File: src/rtl/add_sub_pkg.sv
// rtl/add_sub_pkg.sv - shared types and constants for the add_sub block
//
// Purpose: flag bundle produced by the arithmetic core and the default
// operand width used by add_sub and add_sub_core.
package add_sub_pkg;

  localparam int DEFAULT_WIDTH = 8;

  typedef struct packed {
    logic carry;     // add: carry-out, sub: borrow
    logic overflow;  // signed overflow
    logic zero;      // result == 0
    logic negative;  // result MSB
  } add_sub_flags_t;

endpackage

File: src/rtl/add_sub_core.sv
// rtl/add_sub_core.sv - combinational single-adder add/subtract with flags
//
// Purpose: computes a+b or a-b modulo 2^WIDTH and the status flags.
// Ports:
//   a, b    in  WIDTH  operands
//   sub     in  1      0 = add, 1 = subtract
//   result  out WIDTH  sum or difference
//   flags   out 4      carry/borrow, overflow, zero, negative
module add_sub_core
  import add_sub_pkg::*;
#(
  parameter int WIDTH = DEFAULT_WIDTH
) (
  input  logic [WIDTH-1:0] a,
  input  logic [WIDTH-1:0] b,
  input  logic             sub,
  output logic [WIDTH-1:0] result,
  output add_sub_flags_t   flags
);

  logic [WIDTH-1:0] b_eff;
  logic [WIDTH:0]   sum;

  // Subtraction is a + ~b + 1, so one adder serves both operations.
  assign b_eff  = b ^ {WIDTH{sub}};
  assign sum    = {1'b0, a} + {1'b0, b_eff} + {{WIDTH{1'b0}}, sub};
  assign result = sum[WIDTH-1:0];

  // Raw carry of a + ~b + 1 is the inverse of borrow, hence the XOR.
  assign flags.carry    = sum[WIDTH] ^ sub;
  // Overflow when the effective operands share a sign and the result does not.
  assign flags.overflow = (a[WIDTH-1] == b_eff[WIDTH-1]) &&
                          (result[WIDTH-1] != a[WIDTH-1]);
  assign flags.zero     = (result == '0);
  assign flags.negative = result[WIDTH-1];

endmodule

File: src/rtl/add_sub.sv
// rtl/add_sub.sv - adder/subtractor with registered result and status
//
// Purpose: combinational add/sub with flags plus a one-cycle registered copy.
// Optional sticky flags are built when ADD_SUB_STICKY_EN is defined.
// Ports:
//   clk, rst         in   clock, synchronous active-high reset
//   a, b, sub        in   operands and operation select
//   en               in   capture enable for the registered stage
//   result           out  combinational result
//   carry_or_borrow  out  carry (add) or borrow (sub)
//   overflow, zero, negative  out  combinational status
//   result_q, carry_q out registered result and carry/borrow
//   valid_q          out  high the cycle after a capture
//   clr_sticky       in   (ADD_SUB_STICKY_EN) clear sticky flags, wins over set
//   sticky_carry, sticky_ovf  out  (ADD_SUB_STICKY_EN) accumulated flags
module add_sub
  import add_sub_pkg::*;
#(
  parameter int WIDTH = DEFAULT_WIDTH
) (
  input  logic             clk,
  input  logic             rst,
  input  logic [WIDTH-1:0] a,
  input  logic [WIDTH-1:0] b,
  input  logic             sub,
  input  logic             en,
  output logic [WIDTH-1:0] result,
  output logic             carry_or_borrow,
  output logic             overflow,
  output logic             zero,
  output logic             negative,
  output logic [WIDTH-1:0] result_q,
  output logic             carry_q,
`ifdef ADD_SUB_STICKY_EN
  input  logic             clr_sticky,
  output logic             sticky_carry,
  output logic             sticky_ovf,
`endif
  output logic             valid_q
);

  add_sub_flags_t flags;

  add_sub_core #(.WIDTH(WIDTH)) u_core (
    .a      (a),
    .b      (b),
    .sub    (sub),
    .result (result),
    .flags  (flags)
  );

  assign carry_or_borrow = flags.carry;
  assign overflow        = flags.overflow;
  assign zero            = flags.zero;
  assign negative        = flags.negative;

  logic [WIDTH-1:0] result_d;
  logic             carry_d;
  logic             valid_d;

  always_comb begin
    result_d = result_q;
    carry_d  = carry_q;
    valid_d  = 1'b0;
    if (en) begin
      result_d = result;
      carry_d  = flags.carry;
      valid_d  = 1'b1;
    end
  end

  always_ff @(posedge clk) begin
    if (rst) begin
      result_q <= '0;
      carry_q  <= 1'b0;
      valid_q  <= 1'b0;
    end else begin
      result_q <= result_d;
      carry_q  <= carry_d;
      valid_q  <= valid_d;
    end
  end

`ifdef ADD_SUB_STICKY_EN
  logic sticky_carry_q, sticky_carry_d;
  logic sticky_ovf_q, sticky_ovf_d;

  always_comb begin
    sticky_carry_d = sticky_carry_q;
    sticky_ovf_d   = sticky_ovf_q;
    if (clr_sticky) begin
      sticky_carry_d = 1'b0;
      sticky_ovf_d   = 1'b0;
    end else if (en) begin
      sticky_carry_d = sticky_carry_q | flags.carry;
      sticky_ovf_d   = sticky_ovf_q | flags.overflow;
    end
  end

  always_ff @(posedge clk) begin
    if (rst) begin
      sticky_carry_q <= 1'b0;
      sticky_ovf_q   <= 1'b0;
    end else begin
      sticky_carry_q <= sticky_carry_d;
      sticky_ovf_q   <= sticky_ovf_d;
    end
  end

  assign sticky_carry = sticky_carry_q;
  assign sticky_ovf   = sticky_ovf_q;
`endif

endmodule

File: config.mk
export PLATFORM = asap7
export DESIGN_NAME = add_sub
export DESIGN_NICKNAME = d
export VERILOG_FILES = /design/src/rtl/add_sub_pkg.sv /design/src/rtl/add_sub_core.sv /design/src/rtl/add_sub.sv
export SDC_FILE = /design/constraint.sdc
export NUM_CORES = 1
export LEC_CHECK = 0
export BUFFER_PORTS_ARGS = -buffer_cell BUFx2_ASAP7_75t_R
export CORE_MARGIN = 1.5
export CORE_UTILIZATION = 50
export CORNER = TC
export CTS_CLUSTER_DIAMETER = 25
export DETAILED_ROUTE_END_ITERATION = 16
export PLACE_DENSITY = 0.75
export SLEW_MARGIN = 20
export SYNTH_ARGS = -nofsm -noshare
export SYNTH_HDL_FRONTEND = slang
export SYNTH_SLANG_ARGS = --single-unit
File: constraint.sdc
# times in ps, capacitances in fF
create_clock -name clk -period 685 [get_ports clk]
set_input_delay 68.5 -clock clk [delete_from_list [all_inputs] [get_ports clk]]
set_output_delay 68.5 -clock clk [all_outputs]
set_load 0.5 [all_outputs]
==> metrics.md, run 1 <==
| Metric | Value |
|---|---|
| #FFs+latches synth | `10` |
| Hold Vio Cnt, Final | `0` |
| Routed wl M4 | `between 20 and 30 µm` |
| IO Port Bufs | `41` |
| Vias in the first global route | `1,342` |
| Fmax | `between 2 and 2.5 GHz` |
| Setup violators final | `0` |
| Post-Syn Area | `roughly 18 µm²` |
| PwrDens | `around 3500 nW/µm²` |
| Routed length per placed instance | `approximately 1.5 µm` |
| Netlist cell types | `35` |
| Vias | `roughly 1,500` |
| Vias per Instance | `about 6.1` |
| Synth Flop Type | `DFFHQNx1` |
| Die H | `approximately 9.0 µm` |
| Ports | `42` |
| Power, Total | `between 0.07 and 0.08 mW` |
| Area growth syn-to-layout | `21.8%` |
| CTS sink count | `10` |
| Die area | `just over 80 µm²` |
| Register area share after synthesis | `16.1%` |
| PostCTS Resize Cnt | `0` |
| Placer Congestion | `roughly 0.47` |
| First-pass GRT wire length | `between 500 and 600 µm` |
| Fin Setup TNS | `0 ps` |
| Design area | `22.0 µm²` |
| CP Launch Type | `primary input` |
| Tcrit/Tclk final | `about 72%` |
| Req. time, crit path | `between 600 and 700 ps` |
| Post-Synthesis Cells | `approximately 160` |
| DRC viols | `0` |
| Pre-CTS WS | `between 150 and 200 ps` |
| CP cell instances | `BUFx2 > XOR2x2 > FAx1 > INVx1 > OR3x1 > OA211x2 > AO221x1 > AND3x2 > XNOR2x1 > AND4x2 > BUFx2` |
| Share of cells above drive strength 1 | `52.3%` |
| Routed Antenna Nets | `0` |
| Placed insts | `around 240` |
| Max-cap viol count | `0` |
| DP Area | `about 22 µm²` |
| M2 WL | `141 µm` |
| Die Wd | `about 9 µm` |
| Post-layout util | `between 60% and 70%` |
| RSZ-0062 raised after global routing | `no` |
| Fin cells | `241` |
| Most common cell in the netlist | `INVx1` |
| Top layer in use | `M5` |
| Num CTS Buffers | `3` |
| Final HPWL DP | `between 300 and 400 µm` |
| Worst path slowest cell | `XOR2x2` |
| Reg2reg end | `result_q[6]` |
| HP Start | `rst` |
| Status | `finished, final reports clean` |
| Leading area contributor after synthesis | `DFFHQNx1` |
| Synth Net Count | `around 180` |
| Syn avg cell area | `between 0.1 and 0.15 µm²` |
| CTS clk-pin slew, worst paths | `between 15 and 20 ps` |
| Final WL | `358 µm` |
| Synth top area share | `16.1%` |
| Post-synth top cells | `31 x INVx1, 13 x AND2x2, 12 x XNOR2x2` |
| Hold endpoint | `result_q[5]` |
| Leak Pwr | `16.4 nW` |
| First-pass DRT Iterations | `2` |
| Hold buffer count at cts | `0` |
| Data arrival, critical path | `424 ps` |
| Hold Crit Class | `primary input to flop` |
| Pin count of the biggest net entering global routing | `21` |
| Initial DRC Count | `24` |
| Clock skew | `0 ps` |
| Most used cell, CP | `BUFx2` |
| Reg-to-reg critical path startpoint | `result_q[6]` |
| H-tree lvl count | `1` |
| Reg2reg path depth | `2` |
| Ys Warns | `1` |
| GRT overflow | `0` |
| Antenna Cells | `0` |
| CTS Buffer Depth | `2` |
| Hold Path Depth | `2` |
| Worst Hold Slack | `about 42 ps` |
| Core area | `around 34 µm²` |
| Critical Path Sink Type | `primary output` |
| VDD IR max | `~860 µV` |
| Min cycle time layout | `493 ps` |
| Worst skew pair latency | `40 ps` |
| Worst slew pin tran | `between 90 and 100 ps` |
| Crit path kind | `primary input to primary output` |
| CP max FO | `20` |
| Max Transition Viols Final | `0` |
| Starting Density | `a little over half` |
| All-layer global routing usage | `5.42%` |
| Final worst-path setup slack | `192 ps` |
| Asr flop ratio synth | `0%` |
| Site Rows | `21` |
| WL M3 | `roughly 170 µm` |
| # nets final | `221` |
| Relative slew slack | `a little over 70%` |
| R2r setup slk | `579 ps` |
| Setup repair bufs after CTS | `0` |
| Critical path's largest stage delay | `~46 ps` |
| Root buf cell | `BUFx2` |
| Top post-synthesis cells by area | `DFFHQNx1 16%, XNOR2x2 11%, INVx1 7.5%` |
| CTS tree | `done` |
## flip-flops by register name (all words and copies together), names as in the netlist
register  flops
result_q      8
carry_q       1
valid_q       1
## worst max path at each step
stage                     start    to  slack, ps  cells after the start
after detailed placement    sub  zero        191                     11
final                       sub  zero        192                     11
after floorplan             sub  zero        233                     11
after global routing        sub  zero        178                     11
after global placement      sub  zero        197                     11
after CTS                   sub  zero        191                     11
## cell families after synthesis
family                   share of synthesized area, %
AND/OR/NAND/NOR                                  23.9
buffers and inverters                            11.2
XOR/XNOR                                         18.9
adder cells (fa/ha/maj)                          4.03
flip-flops                                       16.1
AO/OA/AOI/OAI                                    25.9
## power by group
group	switching [mW]	internal (mW)
logic	0.0201	0.0244
clock network	0.00617	0.00713
registers	0.000712	0.0197
## layer usage
| layer | track usage, % | vias to the layer above |
|---|---|---|
| M1 | - | 610 |
| M2 | 11.9 | 775 |
| M3 | 10.5 | 67 |
| M4 | 1.71 | 23 |
| M5 | 2.36 | 0 |
| M6 | 0 | 0 |
| M7 | 0 | - |
## cells in the final DEF, fill, tap and decap left out, types with 2 or more instances in the layout
master,instances
NAND2x1,8
XNOR2x1,2
MAJx2,4
AOI211x1,2
NAND3x1,2
XNOR2x2,12
BUFx2,44
OA21x2,5
OR3x1,7
INVx1,31
AND3x1,2
NOR2x1,5
AND5x1,3
OR2x2,3
AO21x1,11
AO32x1,2
AOI21x1,2
AO221x1,3
AND2x2,13
DFFHQNx1,10
OA211x2,10
XOR2x2,6
## final cells by class
cell class	instances	area [µm²]
Sequential cell	10	2.92
Timing Repair Buffer	41	2.99
Tap cell	42	1.22
Inverter	32	1.41
Clock buffer	4	0.335
Multi-Input combinational cell	112	13.2
Fill cell	211	12.0
## critical path: cells and delay by family
family,cells,cell delay (ps)
XOR/XNOR,2,66
AO/OA/AOI/OAI,2,76
adder cells (fa/ha/maj),1,29
buffers and inverters,3,85
AND/OR/NAND/NOR,3,99
Power figures use the tool's default switching activity.
==> run 2: changes to the inputs <==
--- a/config.mk
+++ b/config.mk
@@ -7,7 +7,7 @@
 export LEC_CHECK = 0
 export BUFFER_PORTS_ARGS = -buffer_cell BUFx2_ASAP7_75t_R
 export CORE_MARGIN = 1.5
-export CORE_UTILIZATION = 50
+export CORE_UTILIZATION = 48
 export CORNER = TC
 export CTS_CLUSTER_DIAMETER = 25
 export DETAILED_ROUTE_END_ITERATION = 16
==> constraint.sdc (replaced) <==
# times in ps, capacitances in fF
create_clock -name clk -period 450 [get_ports clk]
set_input_delay 45 -clock clk [delete_from_list [all_inputs] [get_ports clk]]
set_output_delay 45 -clock clk [all_outputs]
set_load 0.5 [all_outputs]
==> metrics.md, run 2 (synthesized netlist as in run 1, its figures left out) <==
| Metric | Value |
|---|---|
| DRC viols | `0` |
| CTS Buffer Depth | `2` |
| Final HPWL DP | `310 µm` |
| # nets final | `around 220` |
| VDD IR max | `1360 µV` |
| Data arrival, critical path | `386 ps` |
| Ports | `42` |
| Pre-CTS WS | `a little under 20 ps` |
| Die area | `between 80 and 90 µm²` |
| CP max FO | `6` |
| CP delay by family, top | `simple AND/OR/NAND/NOR gates` |
| Starting Density | `49.9%` |
| Vias in the first global route | `approximately 1,400` |
| Commonest cells after routing, fill and taps aside | `44 x BUFx2, 31 x INVx1, 13 x AND2x2` |
| Max FFs per register | `8` |
| Antenna Cells | `0` |
| CTS clk-pin slew, worst paths | `just over 20 ps` |
| Share of cells above drive strength 1 | `52.5%` |
| WL M3 | `approximately 160 µm` |
| Routed Antenna Nets | `0` |
| Num CTS Buffers | `3` |
| Biggest register | `result_q` |
| RSZ-0062 raised after global routing | `no` |
| Die Wd | `9.14 µm` |
| Top layer in use | `M5` |
| Most used cell, CP | `BUFx2` |
| CP bufs+invs | `3` |
| Routed length per placed instance | `1.44 µm` |
| Final WL | `roughly 350 µm` |
| Routed wl M4 | `24 µm` |
| Worst slew pin tran | `81.0 ps` |
| Hold Vio Cnt, Final | `0` |
| Tcrit/Tclk final | `between 90% and 100%` |
| Hold Crit Class | `primary input to flop` |
| Root buf cell | `BUFx2` |
| PwrDens | `between 5000 and 6000 nW/µm²` |
| CP cell instances | `BUFx2 > AND2x2 > AO21x1 > FAx1 > INVx1 > OR3x1 > OA211x2 > AO221x1 > AND3x2 > XNOR2x1 > AND4x2 > BUFx2` |
| Reg2reg end | `result_q[6]` |
| Crit path kind | `primary input to primary output` |
| Req. time, crit path | `around 410 ps` |
| CTS tree | `done` |
| Status | `finished, final reports clean` |
| M2 WL | `between 100 and 150 µm` |
| Critical path's largest stage delay | `just under 40 ps` |
| Die H | `just over 9 µm` |
| Placer Congestion | `about 0.47` |
| Clock skew | `0 ps` |
| Area growth syn-to-layout | `22.6%` |
| Fin Setup TNS | `0 ps` |
| PostCTS Resize Cnt | `0` |
| GRT overflow | `0` |
| R2r setup slk | `between 300 and 400 ps` |
| H-tree lvl count | `1` |
| Final worst-path setup slack | `around 19 ps` |
| Vias | `between 1,000 and 1,500` |
| Hold buffer count at cts | `0` |
| Max Transition Viols Final | `0` |
| Site Rows | `22` |
| Stages on worst setup path | `12` |
| Leak Pwr | `16.5 nW` |
| CTS sink count | `10` |
| Reg-to-reg critical path startpoint | `result_q[6]` |
| All-layer global routing usage | `~5.3%` |
| Relative slew slack | `between 70% and 80%` |
| Worst path slowest cell | `AO221x1` |
| Most common cell after layout, fill and taps aside | `BUFx2` |
| Biggest regs | `result_q (8), carry_q (1), valid_q (1)` |
| Setup violators final | `0` |
| Vias per Instance | `about 6` |
| Max-cap viol count | `0` |
| First-pass DRT Iterations | `2` |
| First-pass GRT wire length | `608 µm` |
| Reg2reg path depth | `2` |
| Min cycle time layout | `431 ps` |
| CP startpoint | `b[0]` |
| Pin count of the biggest net entering global routing | `18` |
| Critical Path Sink Type | `primary output` |
| Worst skew pair latency | `about 39 ps` |
| IO Port Bufs | `a little over 40` |
| CP Launch Type | `primary input` |
| Setup repair bufs after CTS | `0` |
| Initial DRC Count | `26` |
| CP endpoint | `zero` |
| Fin cells | `roughly 240` |
| Placed insts | `240` |
| Fmax | `roughly 2.3 GHz` |
| Core area | `36.2 µm²` |
==> run 2: changes by cell type in the layout (fill, tap and decap cells not counted) <==
cell   delta
BUFx3     +1
==> run 2: cell type report <==
type / count / area, µm²
Tap cell: 44 / 1.28
Fill cell: 210 / 14.1
Clock buffer: 4 / 0.335
Inverter: 32 / 1.41
Multi-Input combinational cell: 112 / 13.2
Timing Repair Buffer: 42 / 3.08
Sequential cell: 10 / 2.92
==> run 2: worst min path at each step <==
stage,startpoint,endpoint,slack [ps],cells after the start
2_1_floorplan,rst,result_q[5],41,1
3_3_place_gp,rst,result_q[6],64,2
3_5_place_dp,rst,result_q[5],64,2
4_1_cts,rst,result_q[6],18,2
5_1_grt,rst,result_q[6],18,2
6_report,rst,result_q[6],18,2
==> run 2: layer usage <==
metal / track usage (%) / up-vias
M7: 0 / -
M2: 11.9 / 758
M5: 2.32 / 0
M6: 0 / 0
M3: 9.93 / 75
M1: - / 610
M4: 1.62 / 22
==> run 2: stage by stage <==
| stage | area [µm²] | total power [mW] | util, % | hold slack (ps) |
|---|---|---|---|---|
| 6_report | 22.2 | 0.119 | 61.2 | 18.4 |
| 5_1_grt | 22.2 | 0.124 | 61.2 | 18.2 |
| 4_1_cts | 22.2 | 0.120 | 61.2 | 18.3 |
| 3_5_place_dp | 21.8 | 0.101 | 60.3 | 64.1 |
| 3_3_place_gp | 21.8 | 0.0999 | 60.3 | 63.7 |
| 2_1_floorplan | 18.1 | 0.0817 | - | 40.7 |
==> run 2: where the power goes <==
part	total (mW)	internal, mW	switching [mW]
Sequential	0.0310	0.0299	0.00110
Combinational	0.0678	0.0372	0.0306
Clock	0.0202	0.0109	0.00937
Total	0.119	0.0780	0.0410
==> run 3: changes to the inputs <==
==> constraint.sdc (replaced) <==
# times in ps, capacitances in fF
create_clock -name clk -period 450 [get_ports clk]
set_input_delay 22.5 -clock clk [delete_from_list [all_inputs] [get_ports clk]]
set_output_delay 22.5 -clock clk [all_outputs]
set_load 0.5 [all_outputs]
==> metrics.md, run 3 (synthesized netlist as in run 1, its figures left out) <==
| Metric | Value |
|---|---|
| Worst slew pin tran | `around 78 ps` |
| All-layer global routing usage | `between 5 and 6%` |
| Final WL | `about 350 µm` |
| Hold Vio Cnt, Final | `0` |
| CTS tree | `done` |
| Biggest regs | `result_q (8), carry_q (1), valid_q (1)` |
| Die Wd | `between 9 and 10 µm` |
| Critical path's largest stage delay | `between 30 and 40 ps` |
| Starting Density | `49.9%` |
| Num CTS Buffers | `3` |
| Top layer in use | `M5` |
| CTS sink count | `10` |
| Root buf cell | `BUFx2` |
| Setup violators final | `0` |
| PostCTS Resize Cnt | `0` |
| CP Launch Type | `primary input` |
| Ports | `between 40 and 50` |
| # nets final | `223` |
| CTS clk-pin slew, worst paths | `roughly 20 ps` |
| GRT overflow | `0` |
| IO Port Bufs | `41` |
| Fmax | `2.58 GHz` |
| Min cycle time layout | `between 300 and 400 ps` |
| Routed Antenna Nets | `0` |
| Worst Hold Slack | `between 10 and 15 ps` |
| Crit path kind | `primary input to primary output` |
| VDD IR max | `1350 µV` |
| First-pass DRT Iterations | `3` |
| Design area | `about 22 µm²` |
| Routed length per placed instance | `1.43 µm` |
| CP max FO | `6` |
| R2r setup slk | `about 340 ps` |
| Hold Crit Class | `primary input to flop` |
| Initial DRC Count | `44` |
| Vias per Instance | `roughly 6.0` |
| Routed wl M4 | `roughly 27 µm` |
| Leak Pwr | `roughly 17 nW` |
| Critical Path Sink Type | `primary output` |
| Clock skew | `0 ps` |
| Vias | `~1,500` |
| Most common cell after layout, fill and taps aside | `BUFx2` |
| Setup repair bufs after CTS | `0` |
| H-tree lvl count | `1` |
| Relative slew slack | `75.5%` |
| Worst skew pair latency | `approximately 39 ps` |
| DRC viols | `0` |
| Final HPWL DP | `between 300 and 400 µm` |
| First-pass GRT wire length | `602 µm` |
| Biggest register | `result_q` |
| Worst path slowest cell | `AO221x1` |
| Tcrit/Tclk final | `between 80 and 90%` |
| CTS Buffer Depth | `2` |
| Max-cap viol count | `0` |
| CP cell instances | `BUFx2 > AND2x2 > AO21x1 > FAx1 > INVx1 > OR3x1 > OA211x2 > AO221x1 > AND3x2 > XNOR2x1 > AND4x2 > BUFx2` |
| Antenna Cells | `0` |
| Die H | `around 9 µm` |
| PwrDens | `5360 nW/µm²` |
| M2 WL | `roughly 150 µm` |
| Core area | `about 36 µm²` |
| Pin count of the biggest net entering global routing | `18` |
| Status | `finished, final reports clean` |
| Max Transition Viols Final | `0` |
| Data arrival, critical path | `between 300 and 400 ps` |
| RSZ-0062 raised after global routing | `no` |
| Req. time, crit path | `~430 ps` |
| Max FFs per register | `8` |
| Placer Congestion | `0.475` |
| Commonest cells after routing, fill and taps aside | `45 x BUFx2, 31 x INVx1, 13 x AND2x2` |
| Vias in the first global route | `around 1,400` |
| Area growth syn-to-layout | `23.0%` |
| DP Area | `21.8 µm²` |
| Site Rows | `22` |
| Die area | `around 84 µm²` |
| Hold buffer count at cts | `1` |
| Share of cells above drive strength 1 | `around 53%` |
| Most used cell, CP | `BUFx2` |
| Fin Setup TNS | `0 ps` |
| WL M3 | `approximately 160 µm` |
[run 3: routing by layer]
metal / vias to the layer above / track usage (%)
M4: 22 / 1.81
M3: 83 / 9.57
M6: 0 / 0
M2: 742 / 12.0
M1: 613 / -
M7: - / 0
M5: 0 / 2.22
[run 3: cell type report]
cell class	count	area, µm²
repair buffers	43	3.15
multi-input cells	112	13.2
well taps	44	1.28
clock buffers	4	0.335
flip-flops and latches	10	2.92
inverters	32	1.41
fillers	208	14.0
[run 3: power breakdown]
group          switching (mW)  total, mW  internal, mW
Clock                 0.00930     0.0202        0.0109
Sequential            0.00108     0.0310        0.0299
Combinational          0.0307     0.0680        0.0373
[run 3: through the flow]
stage | power, mW | cells | utilization [%] | setup slack, ps
2_1_floorplan | 0.0817 | 161 | - | 90.1
3_3_place_gp | 0.0999 | 240 | 60.3 | 70.0
3_5_place_dp | 0.101 | 240 | 60.3 | 63.4
4_1_cts | 0.120 | 245 | 61.4 | 62.6
5_1_grt | 0.124 | 245 | 61.4 | 52.8
6_report | 0.119 | 245 | 61.4 | 62.4
[run 3: final timing paths]
check        cells past startpoint   startpoint          end
min reg2reg                      2  result_q[7]  result_q[7]
max reg2reg                      2  result_q[6]  result_q[6]
max                             12         b[0]         zero
min                              3          rst  result_q[6]
[run 3: worst max-delay path, delay by kind of cell]
kind	cells	cell delay, ps
XOR/XNOR	1	19
AND/OR/NAND/NOR	4	123
AO/OA/AOI/OAI	3	103
adder cells (fa/ha/maj)	1	33
buffers and inverters	3	63
